$ cat config.mk
export PLATFORM = ihp-sg13g2
export DESIGN_NAME = branch_pc_sequencer
export DESIGN_NICKNAME = d
export VERILOG_FILES = /design/src/rtl/rv32i_pkg.sv /design/src/rtl/pc_target_calc.sv /design/src/rtl/branch_pc_sequencer.sv
export SDC_FILE = /design/constraint.sdc
export NUM_CORES = 1
export LEC_CHECK = 0
export BUFFER_PORTS_ARGS = -buffer_cell sg13g2_buf_4
export CORE_MARGIN = 24
export CORE_UTILIZATION = 51
export CTS_BUF_LIST = sg13g2_buf_16
export DETAILED_ROUTE_END_ITERATION = 8
export PLACE_DENSITY = 0.81
export SYNTH_ARGS = -nofsm -noshare
export SYNTH_HDL_FRONTEND = slang
export SYNTH_SLANG_ARGS = --single-unit
$ cat constraint.sdc
create_clock -name clk -period 3.3 [get_ports clk]
set_input_delay 0.66 -clock clk [delete_from_list [all_inputs] [get_ports clk]]
set_output_delay 0.66 -clock clk [all_outputs]
set_load 0.01 [all_outputs]
$ cat src/rtl/rv32i_pkg.sv
// Shared definitions for the branch/PC sequencer: FSM state encoding,
// instruction size and trap cause codes.
package rv32i_pkg;

  typedef enum logic [1:0] {
    ST_FETCH = 2'd0,
    ST_ISSUE = 2'd1,
    ST_EXEC  = 2'd2,
    ST_TRAP  = 2'd3
  } state_t;

  localparam logic [31:0] INSTR_BYTES      = 32'd4;
  localparam logic [3:0]  MISALIGNED_FETCH = 4'd0;

endpackage

$ cat src/rtl/pc_target_calc.sv
// Combinational next-PC selection for the in-flight instruction, plus the
// alignment check on that target and the link address for JAL/JALR.
module pc_target_calc
  import rv32i_pkg::*;
(
  input  logic [31:0] pc,
  input  logic        res_taken,
  input  logic        res_jump,
  input  logic        res_jalr,
  input  logic [31:0] res_imm,
  input  logic [31:0] res_rs1,
  output logic [31:0] target,
  output logic        misaligned,
  output logic [31:0] link_addr
);

  // Jumps outrank the branch-taken flag; JALR clears only bit 0.
  always_comb begin
    target = pc + INSTR_BYTES;
    if (res_jump && res_jalr) begin
      target = (res_rs1 + res_imm) & ~32'h1;
    end else if (res_jump || res_taken) begin
      target = pc + res_imm;
    end
  end

  assign misaligned = (target[1:0] != 2'b00);
  assign link_addr  = pc + INSTR_BYTES;

endmodule

$ cat src/rtl/branch_pc_sequencer.sv
// Single-outstanding fetch sequencer: fetches one instruction, issues it,
// waits for its resolution and either moves to the target PC or traps.
module branch_pc_sequencer
  import rv32i_pkg::*;
#(
  parameter logic [31:0] RESET_PC    = 32'h0000_0000,
  parameter logic [31:0] TRAP_VECTOR = 32'h0000_0100
) (
  input  logic        clk,
  input  logic        reset,
  output logic        fetch_req,
  output logic [31:0] fetch_addr,
  input  logic        fetch_ack,
  output logic        instr_issue,
  output logic [31:0] pc,
  input  logic        res_valid,
  input  logic        res_taken,
  input  logic        res_jump,
  input  logic        res_jalr,
  input  logic [31:0] res_imm,
  input  logic [31:0] res_rs1,
  output logic [31:0] link_addr,
  output logic        trap,
  output logic [31:0] trap_epc,
  output logic [31:0] trap_tval,
  input  logic        trap_clear,
  output logic [31:0] retire_count
);

  state_t      state;
  logic [31:0] target;
  logic        misaligned;

  pc_target_calc u_target_calc (
    .pc         (pc),
    .res_taken  (res_taken),
    .res_jump   (res_jump),
    .res_jalr   (res_jalr),
    .res_imm    (res_imm),
    .res_rs1    (res_rs1),
    .target     (target),
    .misaligned (misaligned),
    .link_addr  (link_addr)
  );

  assign fetch_addr = pc;

  always_ff @(posedge clk or posedge reset) begin
    if (reset) begin
      state        <= ST_FETCH;
      pc           <= RESET_PC;
      fetch_req    <= 1'b0;
      instr_issue  <= 1'b0;
      trap         <= 1'b0;
      trap_epc     <= 32'h0;
      trap_tval    <= 32'h0;
      retire_count <= 32'h0;
    end else begin
      instr_issue <= 1'b0;
      case (state)
        // An ack seen before the request is raised belongs to no request.
        ST_FETCH: begin
          if (!fetch_req) begin
            fetch_req <= 1'b1;
          end else if (fetch_ack) begin
            fetch_req   <= 1'b0;
            instr_issue <= 1'b1;
            state       <= ST_ISSUE;
          end
        end
        ST_ISSUE: begin
          state <= ST_EXEC;
        end
        ST_EXEC: begin
          if (res_valid) begin
            if (misaligned) begin
              trap      <= 1'b1;
              trap_epc  <= pc;
              trap_tval <= target;
              state     <= ST_TRAP;
            end else begin
              pc           <= target;
              retire_count <= retire_count + 32'd1;
              fetch_req    <= 1'b1;
              state        <= ST_FETCH;
            end
          end
        end
        ST_TRAP: begin
          if (trap_clear) begin
            trap      <= 1'b0;
            pc        <= TRAP_VECTOR;
            fetch_req <= 1'b1;
            state     <= ST_FETCH;
          end
        end
        default: state <= ST_FETCH;
      endcase
    end
  end

endmodule

Word-level counts from Yosys, hierarchy flattened
Cells that the tools add are included.

storage, ports and cells
  word-level logic and storage cells = 59
  register bits after elaboration = 133
  input bits = 72
  output and inout bits = 195

operators by class
  reduce and logical (&&, ||, !) cells = 12
  bitwise gates (word level) = 1
  add/sub/neg operators = 4
  mux-type cells = 25
  eq/ne operators = 9

operators by type and width
  cell                                                                   count
  32-bit two-way mux                                                     5
  32-bit adder                                                           2
  32-bit case mux with 2 select lines                                    1
  32-bit by 1-bit adder with 32-bit output, second input constant        1
  32-bit by 3-bit adder with 32-bit output, second input constant        1
  4-bit AND reduction                                                    4
  2-bit != test, second input constant                                   6
  1-bit two-way mux                                                      11
  2-bit two-way mux                                                      5
  2-bit case mux with 4 select lines                                     1
  3-bit AND reduction                                                    2
  2-bit equality test, second input constant                             2
  2-bit nonzero test                                                     2
  1-bit case mux with 3 select lines                                     1
  3-bit nonzero test                                                     1
  2-bit by 1-bit equality test with 1-bit output, second input constant  1
  2-bit logical NOT                                                      1
  1-bit case mux with 2 select lines                                     1
  1-bit logical AND                                                      1
  1-bit logical OR                                                       1
  1-bit inverter                                                         1

Depth between registers and ports, before layout
Gate-level depths: netlist of the first run.

  word-level depth = 7
  gate-level depth with buffers = 22
  depth with buffers taken out = 15

Hierarchy
A second synthesis of the first run with hierarchy kept.

unflattened totals
  cells, all modules = 1241
  area, all modules = 18506.4 um^2

by module, submodules not included
  module               cells an instance  area an instance (um^2)  instances
  branch_pc_sequencer  429                10255.0                  1
  pc_target_calc       812                8251.4                   1

Least setup slack after synthesis of the first run
Ideal clock, no wire load.

  path kind = input to register
  start = in res_jump
  end = reg retire_count[31]
  buffers on the path = 7
  data arrival time = 3132 ps
  path slack = 45 ps
  stages = 22
  cell sequence = buf_2 or2_1 buf_4 o21ai_1 o21ai_1 o21ai_1 buf_4 or4_1 nor2_1 nand3_1 nor2_1 and4_1 and3_1 buf_2 and3_1 buf_2 and3_1 buf_1 and4_1 buf_2 nand4_1 xnor2_1

on the way
  longest elaborated chain between the ends = 6
  elaborated cells on any way between the ends = 7
  classes of those cells = mux (2); bitwise (1); reduce/logical (4)

RTL lines
  item                               RTL line                   text
  from (decl)                        branch_pc_sequencer.sv:18  input logic res_jump,
  1-bit logical OR                   pc_target_calc.sv:22       end else if (res_jump || res_taken) begin
  32-bit two-way mux                 pc_target_calc.sv:22
  32-bit two-way mux (*)             pc_target_calc.sv:20       if (res_jump && res_jalr) begin
  2-bit nonzero test (*)             pc_target_calc.sv:27       assign misaligned = (target[1:0] != 2'b00);
  1-bit inverter (no line) (*)       n/a
  3-bit AND reduction (no line) (*)  n/a
  to (signal assigned)               branch_pc_sequencer.sv:83  retire_count <= retire_count + 32'd1;
  to (decl)                          branch_pc_sequencer.sv:27  output logic [31:0] retire_count

Every way passes the cells marked *; elsewhere a longest branch is shown, timed or not.
A chain may end at the register's enable or synchronous reset.

Final worst setup path of the first run
  start = reg pc[6] (netlist: fetch_addr[6])
  end = out link_addr[26]

on the way
  longest elaborated chain between the ends = 1

RTL lines
  item                                      RTL line                   text
  from (decl)                               branch_pc_sequencer.sv:15  output logic [31:0] pc,
  from (signal assigned)                    branch_pc_sequencer.sv:82  pc <= target;
  32-bit by 3-bit adder with 32-bit output  pc_target_calc.sv:28       assign link_addr = pc + INSTR_BYTES;
  to (decl)                                 branch_pc_sequencer.sv:22  output logic [31:0] link_addr,

Every way passes these cells.

==> results of run 1 <==
cell families (layout without fill, tap and decap cells):
kind of cell           Yosys count  in the layout  synth area share [%]
AND/OR/NAND/NOR                505            505                  22.7
AO/OA/AOI/OAI                  327            327                  16.9
buffers and inverters          238            542                  11.0
XOR/XNOR                       167            167                  12.6
flip-flops                     133            133                  33.8
multiplexers                    32             32                  3.05
critical path: cells and delay by family, from the launching register on:
family        cells  cell delay, ps
buf+inv           2             250
xor+xnor          1              90
simple gates      8            1640
flops             1             260
layout by cell type (no fill, tap or decap), drive strengths merged:
cell type  count
nand2        148
nor2         121
a22oi         26
xnor2        126
or3           10
nor4          15
mux2          32
xor2          41
o21ai        164
and4          13
nor2b          8
or2           25
nand4         21
dfrbpq       133
nand3b         4
a221oi        27
buf          471
inv           71
and2          24
or4            7
nand2b        16
nand3         45
and3          12
a21oi         88
a21o          22
nor3          36
state kept, by name, summed over array words and instances (netlist names):
name / cells
trap_epc: 32
fetch_addr: 32
instr_issue: 1
state: 2
retire_count: 32
trap: 1
trap_tval: 32
fetch_req: 1
stage by stage:
step	setup TNS [ps]	utilization (%)	worst slack (ps)	hold slack [ps]
final	0	67.6	96.4	280
after global routing	-108	67.6	-34.6	300
after CTS	0	67.4	1.63	285
after detailed placement	-196	61.3	-60.0	279
after global placement	0	61.3	9.67	274
after floorplan	0	-	44.7	286
timing repair:
action,4_1_cts,5_1_grt
gates resized for setup,0,3
setup buffers,0,5
setup endpoints to repair,1,7
pin swaps,1,2
layer usage:
metal | global-route usage [%] | vias up | wire, um
Metal3 | 18.8 | 456 | 24400
Metal5 | 0 | - | 26
Metal2 | 28.6 | 5135 | 25600
Metal1 | - | 5429 | -
Metal4 | 0.193 | 10 | 3040
area by class of cell:
class | instances | share of cell area, %
inverters | 66 | 1.48
flip-flops and latches | 133 | 26.2
multi-input cells | 1031 | 42.9
clock buffers | 49 | 8.95
clock inverters | 5 | 0.110
repair buffers | 422 | 20.3
path summary, 6_finish.rpt:
path	from	to	slack (ps)	depth (start not counted)
min in group asynchronous	reset	trap_tval[5]$_DFFE_PP0P_	880	3
worst min register to register	retire_count[31]$_DFFE_PP0P_	retire_count[31]$_DFFE_PP0P_	280	1
max in group asynchronous	reset	retire_count[2]$_DFFE_PP0P_	1810	5
worst max register to register	fetch_addr[0]$_DFFE_PP0P_	trap_tval[28]$_DFFE_PP0P_	300	18
worst max-delay path	fetch_addr[6]$_DFFE_PP0P_	link_addr[26]	100	11
worst min-delay path	retire_count[31]$_DFFE_PP0P_	retire_count[31]$_DFFE_PP0P_	280	1
power by group through the flow:
stage / combinational [uW] / clock [uW] / sequential (uW)
after global routing: 3710 / 3010 / 3300
final: 3430 / 2920 / 3250
after CTS: 3420 / 2920 / 3250
after detailed placement: 3390 / 0 / 3250
after global placement: 3320 / 0 / 3240
after floorplan: 1880 / 0 / 3230
==> results.md, run 1 <==
- The kind of end point of the critical path is a primary output.
- The later pin in the worst-skew pair is clocked with a latency of a little under 300 ps.
- Summing all multi-input logic gate instances after layout gives about 0.011 sq mm.
- The routed layout has approximately 11000 vias.
- In the routed design, unresolved DRC markers number 0.
- Power comes to 9600 uW.
- For this design the ratio of total power to cell area is between 300 and 400 mW/mm^2.
- The cell with the largest stage delay on the worst path is sg13g2_and4_1.
- The final reports fail on max-fanout violations.
- The count of placed standard cells including taps is 1647.
- The flow ran to the end, but the final reports show violations.
- The count of antenna diodes in the layout is 0.
- The global placement routability congestion is a little over 0.6.
- The most used cell along the critical path is sg13g2_and4_1.
- In the final design database the tool counted 1775 nets.
- The clock skew is between 10 and 15 ps.
- The number of different library cells used by synthesis comes to 37.
- The final count of negative-setup-slack endpoints is 0.
- For the worst setup path, the data required time is ~2600 ps.
- The type of the setup path with the least slack is flop to primary output.
- The maximum fanout along the worst path is 8.
- The share of total power dissipated in the clock network is 30.4%.
- The total routed wirelength is about 53 mm.
- TritonCTS built the clock tree.
- The number of DRC markers after the initial detailed-route iteration is between 700 and 800.
- Relative to the synthesized area, the layout overhead comes to 28.8%.
- Registers take between 0.006 and 0.007 sq mm.
- The internal power is roughly 6700 uW.
- The post-detailed-route count of antenna-violating nets is 0.
- STA classifies the critical path startpoint as a flop.
- Once placement finished, the instance area stood at 0.0225 sq mm.
- The finished layout holds between 1500 and 2000 standard cells, fillers aside.
- The mean instance size in the synthesized netlist is roughly 14 sq um.
- The number of cell rows is 50.
- The number of nets in the synthesized netlist is between 1000 and 1500.
- By area the synthesized netlist is led by sg13g2_dfrbpq_1 34%, sg13g2_xnor2_1 9.5%, sg13g2_o21ai_1 7.7%.
- Net switching is between 30 and 40% of the power.
- Dividing the detail-routed via count by the number of cells gives 6.47.
- Among all flip-flop cells after synthesis, the most frequent one is sg13g2_dfrbpq_1.
- The shortest period the worst path allows is around 3200 ps.
- The core region is ~0.037 sq mm.
- sg13g2_dfrbpq_1 takes more of the synthesized area than any other cell.
- The worst path uses between 90% and 100% of the clock period.
- The relative contribution of combinational cells to total power is 35.7%.
- The share of the synthesized area in the top cell type is roughly 34%.
- The clock passes through at most 3 buffers.
- The tightest slew margin relative to the limit is a little under 90%.
- Summed over all layers, the global routing overflow is 0.
- The number of sinks handled by clock tree synthesis is 133.
- The initial antenna violation count is 0.
- The number of endpoints with negative hold slack in the final report is 0.
- The area of the die is a little under 0.06 sq mm.
- STA puts the critical path data arrival time at roughly 2500 ps.
- The final-report max-slew violation count is 0.
- The most frequent cell after synthesis is sg13g2_o21ai_1.
- The reported net switching power is ~2900 uW.
- TritonCTS created between 40 and 50 clock buffers.
- Sequential cells were found to cover between 30% and 40% of the synthesized design area.
- The height of the chip is about 240 um.
- The detailed-routing iteration count for the pre-antenna-repair pass is 5.
- The count of yosys warnings during synthesis is 1.
- The number of instances in the synthesized netlist is ~1400.
- The ratio of cells with drive above 1 in the final layout is between 20% and 30%.
- For this run, the slowest stage of the critical path takes about 280 ps.
- The maximum resistive drop on vdd is about 12 mV.
- The layout filler cell count is roughly 1800.
- The quantity of I/O buffers inserted on ports is about 270.
- Derived from the worst setup path, the maximum achievable clock frequency is about 310 MHz.
- In the synthesized netlist, the cells that appear most often are 164 x sg13g2_o21ai_1, 148 x sg13g2_nand2_1, 133 x sg13g2_buf_1, 133 x sg13g2_dfrbpq_1, 126 x sg13g2_xnor2_1.
- The worst hold path class is flop to flop.
- In the global route stage, overall resource usage came out at approximately an eighth.
- The number of global-route vias before repair is 10600.
- The starting utilization of the core area is 52.5%.
- Detailed placement finished with a half-perimeter wire length of approximately 42 mm.
- The first global-routing pass estimated roughly 80 mm of wire.
- The mapped netlist covers roughly 0.019 sq mm.
- The clock tree root buffer cell is sg13g2_buf_16.
- Dividing the detail-routed wire length by the instance count gives approximately 31 um.
- The post-synthesis register bit count is about 130.
- Of the total power, registers draw between 30% and 40%.
- The number of max-capacitance violations reported is 0.
- The number of buffers inserted by hold repair at cts is 0.
- The count of pins on the block boundary is approximately 270.
- The H-tree was split into 5 levels.
- The floorplan step set the die width to between 200 and 250 um.
- The well tap count is 0.
- Entering global routing, the biggest net connects 17 pins.
- The finished cells cover between 0.02 and 0.025 sq mm.
- Traced cell by cell, the critical path runs through and4_1 > and2_1 > nand4_1 > nor2_1 > and4_1 > and4_1 > and3_1 > nand4_1 > buf_4 > xnor2_1 > buf_4.
- The CTS clock-pin slew for the worst setup and hold paths is approximately 20 ps.
- The number of max-fanout violations in the final report is 1.
- At the pin with the least slew margin, the transition time is 340 ps.
- For this design the static power due to leakage is about 0.97 uW.
(Power assumes the default switching activity.)
==> run 2: changes to the inputs <==
Clock period 3.3 ns to 2.8 ns, I/O delays scaled along.
==> results.md, run 2 (synthesized netlist as in run 1, its figures left out) <==
- The aggregate global routing overflow is 0.
- The first detailed-routing pass ran for 4 iterations.
- The count of pins on the block boundary is ~270.
- The congestion estimate from routability-driven global placement came to 0.618.
- For this run, the post-layout net count is 1928.
- Global routing used 12.1% of the available tracks across all layers.
- The final-report max-slew violation count was 0.
- The number of max-capacitance violations reported is 0.
- The clock latency reported for the late side of the worst-skew pair is 290 ps.
- The run finished, with violations left.
- Setup violations remaining at the end of the flow were counted as 17.
- The largest net degree at the start of global routing is 17.
- The Metal4 wire length is approximately 3.0 mm.
- The type of the setup path with the least slack is input port to flop.
- After clock tree synthesis, the clock-pin slew on the worst setup and hold paths is ~20 ps.
- The height of the chip is around 240 um.
- For this run, the top clock speed supported by timing is around 340 MHz.
- The maximum clock path buffer count is 3.
- STA puts the critical path data required time at 2970 ps.
- The total power density per cell area is approximately 440 mW/mm^2.
- In the final routing, the length of wire on Metal2 measures about 28 mm.
- After detailed routing, the total wire length is 56.2 mm.
- The detailed router finished its first iteration with approximately 850 violations.
- The quantity of I/O buffers inserted on ports is around 270.
- The maximum resistive drop on vdd is 11.0 mV.
- The final hold slack is 270 ps.
- The H-tree generated during clock tree synthesis spans 5 levels.
- The initialized floorplan defines 50 standard-cell rows.
- Detailed routing placed a total of roughly 25 mm of wire on Metal3.
- The wire length per cell is 30.2 um.
- For this run, design rule violations remaining after detail routing come to 0.
- Once detail routing completed, the nets flagged for antenna violations numbered 0.
- The final HPWL from detailed placement is between 40 and 50 mm.
- Across all setup checks in the final design, the least slack found is -129 ps.
- The clock tree from TritonCTS is done.
- The first-pass GRT wire length is 82.2 mm.
- The total via count in the routed design is 11700.
- The number of max-fanout violations in the final report is 1.
- The startpoint class of the critical path is an input port.
- CTS saw 133 sinks.
- The path class of the tightest hold or removal check is flop to flop.
- The layout overhead on the synthesized area is 36.3%.
- The number of antenna diodes in the final layout is 0.
- The initial utilization of the core area, before any placement, comes to a little over half.
- In the layout the commonest cells are 278 x sg13g2_buf_1, 266 x sg13g2_buf_4, 164 x sg13g2_o21ai_1.
- The floorplan step defined a die boundary enclosing 0.0588 sq mm.
- On the final layout, the worst clock skew is about 17 ps.
- The leakage component of the power is 0.901 uW.
- The cell sitting at the root of the clock tree is a sg13g2_buf_16.
- The shortest period the worst path allows is around 2900 ps.
- The slew at the pin closest to its max-slew limit is between 300 and 400 ps.
- The initial antenna violation count is 0.
- The worst setup path is captured at a flop.
- The number of clock buffers inserted by TritonCTS is 49.
- The number of global-route vias before repair was around 11000.
- For the worst setup path, the data arrival time is approximately 3100 ps.
- The flow inserted 0 tap cells.
- The placed cell area is roughly 0.023 sq mm.
- Setup total negative slack on the finished layout was measured at -935 ps.
- The area of the placeable core is around 0.037 sq mm.
- Leaving out fill and tap cells, the most frequent cell in the layout is sg13g2_buf_1.
- The ratio of cells with drive above 1 in the final layout is about 22%.
- Setup repair after global routing could not meet its margin everywhere.
- The checks that failed: max-fanout violations, negative setup slack.
- In this run the horizontal extent of the chip is between 200 and 250 um.
- Of all nets on the critical path, the largest fanout is 4.
- The number of endpoints with negative hold slack in the final report is 0.
- The ratio of routed vias to standard cells is 6.29.
- With fillers left out, the area of the finished cells amounts to around 0.026 sq mm.
- In this run, post-CTS hold repair placed 0 buffers.
- The post-route fraction of the period consumed by the critical path is 105%.
- Measured against its own limit, the worst slew margin works out to a little over four fifths.
## run 2: cell types whose count changed in the layout (fill, tap and decap cells not counted), sizes merged
cell  previous run  this run
buf            471       624
## run 2: repair_timing
item / CTS / global route
setup buffers: 13 / 38
gates resized for setup: 18 / 45
setup endpoints to repair: 14 / 44
pin swaps: 20 / 53
## run 2: final timing paths
kind	start	endpoint	slack [ps]	cells after the start
max in group asynchronous	reset	fetch_addr[11]$_DFFE_PP0P_	1520	5
max	res_imm[0]	retire_count[16]$_DFFE_PP0P_	-130	20
min in group asynchronous	reset	retire_count[14]$_DFFE_PP0P_	560	2
min reg2reg	retire_count[31]$_DFFE_PP0P_	retire_count[31]$_DFFE_PP0P_	270	1
max reg2reg	fetch_addr[7]$_DFFE_PP0P_	trap_tval[30]$_DFFE_PP0P_	30	18
min	retire_count[31]$_DFFE_PP0P_	retire_count[31]$_DFFE_PP0P_	270	1
## run 2: report_power, final
part           internal [uW]  switching (uW)
combinational           2050            2240
clock                   2540             925
sequential              3470             374
## run 2: layer usage
metal | global-route usage, % | up-vias | share of wire (%)
Metal1 | - | 5721 | -
Metal2 | 30.4 | 5460 | 51
Metal5 | 0 | - | 0.075
Metal4 | 0.193 | 4 | 5.3
Metal3 | 19.1 | 503 | 44
## run 2: final cells by class
| cell class | count | area (sq um) |
|---|---|---|
| Clock buffer | 49 | 2220 |
| Clock inverter | 5 | 27.2 |
| Fill cell | 1666 | 10500 |
| Inverter | 66 | 370 |
| Multi-Input combinational cell | 1031 | 10800 |
| Sequential cell | 133 | 6520 |
| Timing Repair Buffer | 575 | 6330 |
## run 2: critical path, cell delays in order
cell and delay [ps]:
sg13g2_buf_16 50, sg13g2_buf_2 80, sg13g2_buf_16 70, sg13g2_buf_2 80, sg13g2_buf_8 80, sg13g2_and2_1 100, sg13g2_a221oi_1 90, sg13g2_o21ai_1 110
sg13g2_o21ai_1 120, sg13g2_or4_1 250, sg13g2_nor2_2 80, sg13g2_nand3_1 180, sg13g2_nor2_2 100, sg13g2_and4_1 180, sg13g2_and3_1 160, sg13g2_buf_1 90
sg13g2_buf_1 120, sg13g2_nand4_1 270, sg13g2_or2_1 210, sg13g2_xnor2_1 110
## run 2: through the flow
| stage | utilization, % | worst slack (ps) | std cells | power, uW |
|---|---|---|---|---|
| 6_report | 71.5 | -129 | 1859 | 11600 |
| 5_1_grt | 71.5 | -234 | 1859 | 12100 |
| 4_1_cts | 70.2 | -58.9 | 1824 | 11500 |
| 3_5_place_dp | 63.5 | -380 | 1757 | 7960 |
| 3_3_place_gp | 63.5 | -287 | 1757 | 7850 |
| 2_1_floorplan | - | -171 | 1402 | 6020 |
==> run 3: changes to the inputs <==
Settings changed: CORE_UTILIZATION 51 to 52, CTS_BUF_LIST sg13g2_buf_16 to sg13g2_buf_4, PLACE_DENSITY 0.81 to 0.82.
==> results.md, run 3 (synthesized netlist as in run 1, its figures left out) <==
- Counting along the longest clock path gives a buffer depth of 3.
- The clock latency reported for the late side of the worst-skew pair is 400 ps.
- Data arrives at the worst endpoint at around 3200 ps.
- The shortest period the worst path allows is slightly below 3000 ps.
- The worst hold path class is flop to flop.
- The H-tree depth reported by CTS is 5.
- Measured on the finished design, the core utilization comes to 67.6%.
- The routed layout has 11600 vias.
- After detailed routing, the average wire length per cell comes to 29.2 um.
- Setup repair after global routing could not meet its margin everywhere.
- The global placement routability congestion is 0.598.
- The tree is rooted in a sg13g2_buf_4.
- The layout overhead on the synthesized area is 27.6%.
- The clock skew is about 19 ps.
- The initial utilization of the core area, before any placement, comes to 53.0%.
- Setup violations remaining at the end of the flow were counted as 20.
- Entering global routing, the biggest net connects 17 pins.
- The number of cell rows is 50.
- The clock tree from TritonCTS is done.
- In the layout the commonest cells are 319 x sg13g2_buf_4, 262 x sg13g2_buf_1, 164 x sg13g2_o21ai_1.
- The worst-case IR drop observed on VDD is 23.7 mV.
- Measured along the y axis, the die boundary spans 241 um.
- The delay contributed by the slowest stage of the critical path is approximately 230 ps.
- The detailed-routing wirelength on Metal2 is 26.6 mm.
- roughly 270 I/O pins were placed.
- The worst setup path is captured at a flop.
- The startpoint class of the critical path is an input port.
- The Metal4 wire length is about 3.2 mm.
- The cell with the largest stage delay on the worst path is sg13g2_a221oi_1.
- The quantity of I/O buffers inserted on ports is 266.
- The final-report max-slew violation count came to 0.
- Data on the critical path is required at its endpoint by a little over 3000 ps.
- The count of antenna diodes in the layout is 0.
- Power spread over the standard cell area amounts to between 300 and 400 mW/mm^2.
- The routed design uses between 20 and 25 mm of Metal3 wire.
- After detailed routing, the total wire length is 53.9 mm.
- The run finished, with violations left.
- Measured against its own limit, the worst slew margin works out to roughly 85%.
- The checks that failed: max-fanout violations, negative setup slack.
- The leading cell type in the layout, fill and taps excluded is sg13g2_buf_4.
- The aggregate global routing overflow is 0.
- The number of max-fanout violations in the final report came to 1.
- After layout, the design draws a total of between 9000 and 10000 uW.
- The number of clock buffers inserted by TritonCTS is 49.
- The ratio of routed vias to standard cells is about 6.3.
- Along the worst path, the maximum fanout reaches 6.
- The flow inserted 0 tap cells.
- The highest attainable clock frequency is between 300 and 400 MHz.
- The number of global-route vias before repair is around 11000.
- The post-route fraction of the period consumed by the critical path is 105%.
- The final HPWL from detailed placement is about 44 mm.
- The post-detailed-route count of antenna-violating nets is 0.
- The number of max-capacitance violations reported is 0.
- Counting instances, the worst hold path has a depth of 1.
- The area of the placeable core is approximately 0.036 sq mm.
- The number of endpoints with negative hold slack in the final report is 0.
- The placed instances occupy a cell area of approximately 0.023 sq mm.
- The final design area excluding fillers is between 0.02 and 0.025 sq mm.
- Of the cells placed in the final design, the portion with a size suffix greater than 1 is ~22%.
- The initial antenna violation count is 0.
- The leakage component of the power is slightly above 0.9 uW.
- The number of DRC markers after the initial detailed-route iteration is ~880.
- The signal on the critical path passes through buf_4 > a22oi_1 > o21ai_1 > a221oi_1 > buf_2 > o21ai_1 > a221oi_1 > nand4_1 > buf_8 > a21oi_2 > o21ai_1 > a221oi_1 > nand4_1 > buf_4 > a221oi_1 > a21o_1 > o21ai_1 > or4_1 > nand3_1.
- The summed negative setup slack over all endpoints is -1170 ps.
- The number of sinks handled by clock tree synthesis is around 130.
- The post-layout net count is around 1900.
- The type of the setup path with the least slack is input port to flop.
- After detailed routing, the number of remaining DRC violations is 0.
- The first-pass GRT wire length is ~80 mm.
- The length in cells of the worst reg-to-reg path is 18.
- Fill cells in the final layout number between 1500 and 2000.
- The die covers about 0.058 sq mm.
- The CTS clock-pin slew for the worst setup and hold paths is 50 ps.
- The total global routing track utilization is 11.9%.
- The slew at the pin closest to its max-slew limit is about 370 ps.
- The die is between 200 and 250 um wide.
- The minimum setup slack in the final design is -126 ps.
- The number of buffers inserted by hold repair at cts is 0.
- The pre-antenna-repair detailed-routing pass consisted of 5 iterations.
run 3: report_power, final:
| group | switching (uW) | total (uW) | internal, uW |
|---|---|---|---|
| clock network | 561 | 1210 | 644 |
| registers | 354 | 3810 | 3450 |
| logic | 2220 | 4300 | 2080 |
run 3: stage by stage:
step | hold slack, ps | worst slack [ps] | cells
2_1_floorplan | 286 | -171 | 1402
3_3_place_gp | 272 | -254 | 1762
3_5_place_dp | 278 | -396 | 1762
4_1_cts | 289 | -99.6 | 1828
5_1_grt | 313 | -288 | 1845
6_report | 287 | -126 | 1845
run 3: worst paths after layout:
path | end | startpoint | slack [ps]
setup / recovery | trap_tval[28]$_DFFE_PP0P_ | res_imm[0] | -130
hold / removal | retire_count[31]$_DFFE_PP0P_ | retire_count[31]$_DFFE_PP0P_ | 290
setup reg to reg | trap_tval[28]$_DFFE_PP0P_ | fetch_addr[1]$_DFFE_PP0P_ | -80
hold reg to reg | retire_count[31]$_DFFE_PP0P_ | retire_count[31]$_DFFE_PP0P_ | 290
max in group asynchronous | trap_tval[1]$_DFFE_PP0P_ | reset | 1560
min in group asynchronous | trap_epc[27]$_DFFE_PP0P_ | reset | 490
run 3: what timing repair did:
item | CTS | global route
gates resized for setup | 11 | 42
pin swaps | 7 | 47
setup endpoints to repair | 10 | 39
setup buffers | 12 | 19
run 3: per-layer routing:
metal / GRT usage (%) / part of all wire (%) / up-vias
Metal5: 0 / 0.0074 / -
Metal4: 0.0150 / 6.0 / 4
Metal3: 18.7 / 45 / 556
Metal2: 30.2 / 49 / 5363
Metal1: - / - / 5696
run 3: layout make-up:
cell class	count	area (sq um)	share of cell area, %
flip-flops and latches	133	6530	26.5
multi-input cells	1031	10800	44.0
inverters	66	370	1.50
repair buffers	561	6140	25.0
clock buffers	49	711	2.89
clock inverters	5	27.2	0.111
run 3: worst max-delay path: cells and delay by family:
kind | cells | cell delay [ps]
simple gates | 4 | 600
compound gates | 11 | 1590
buf+inv | 4 | 460
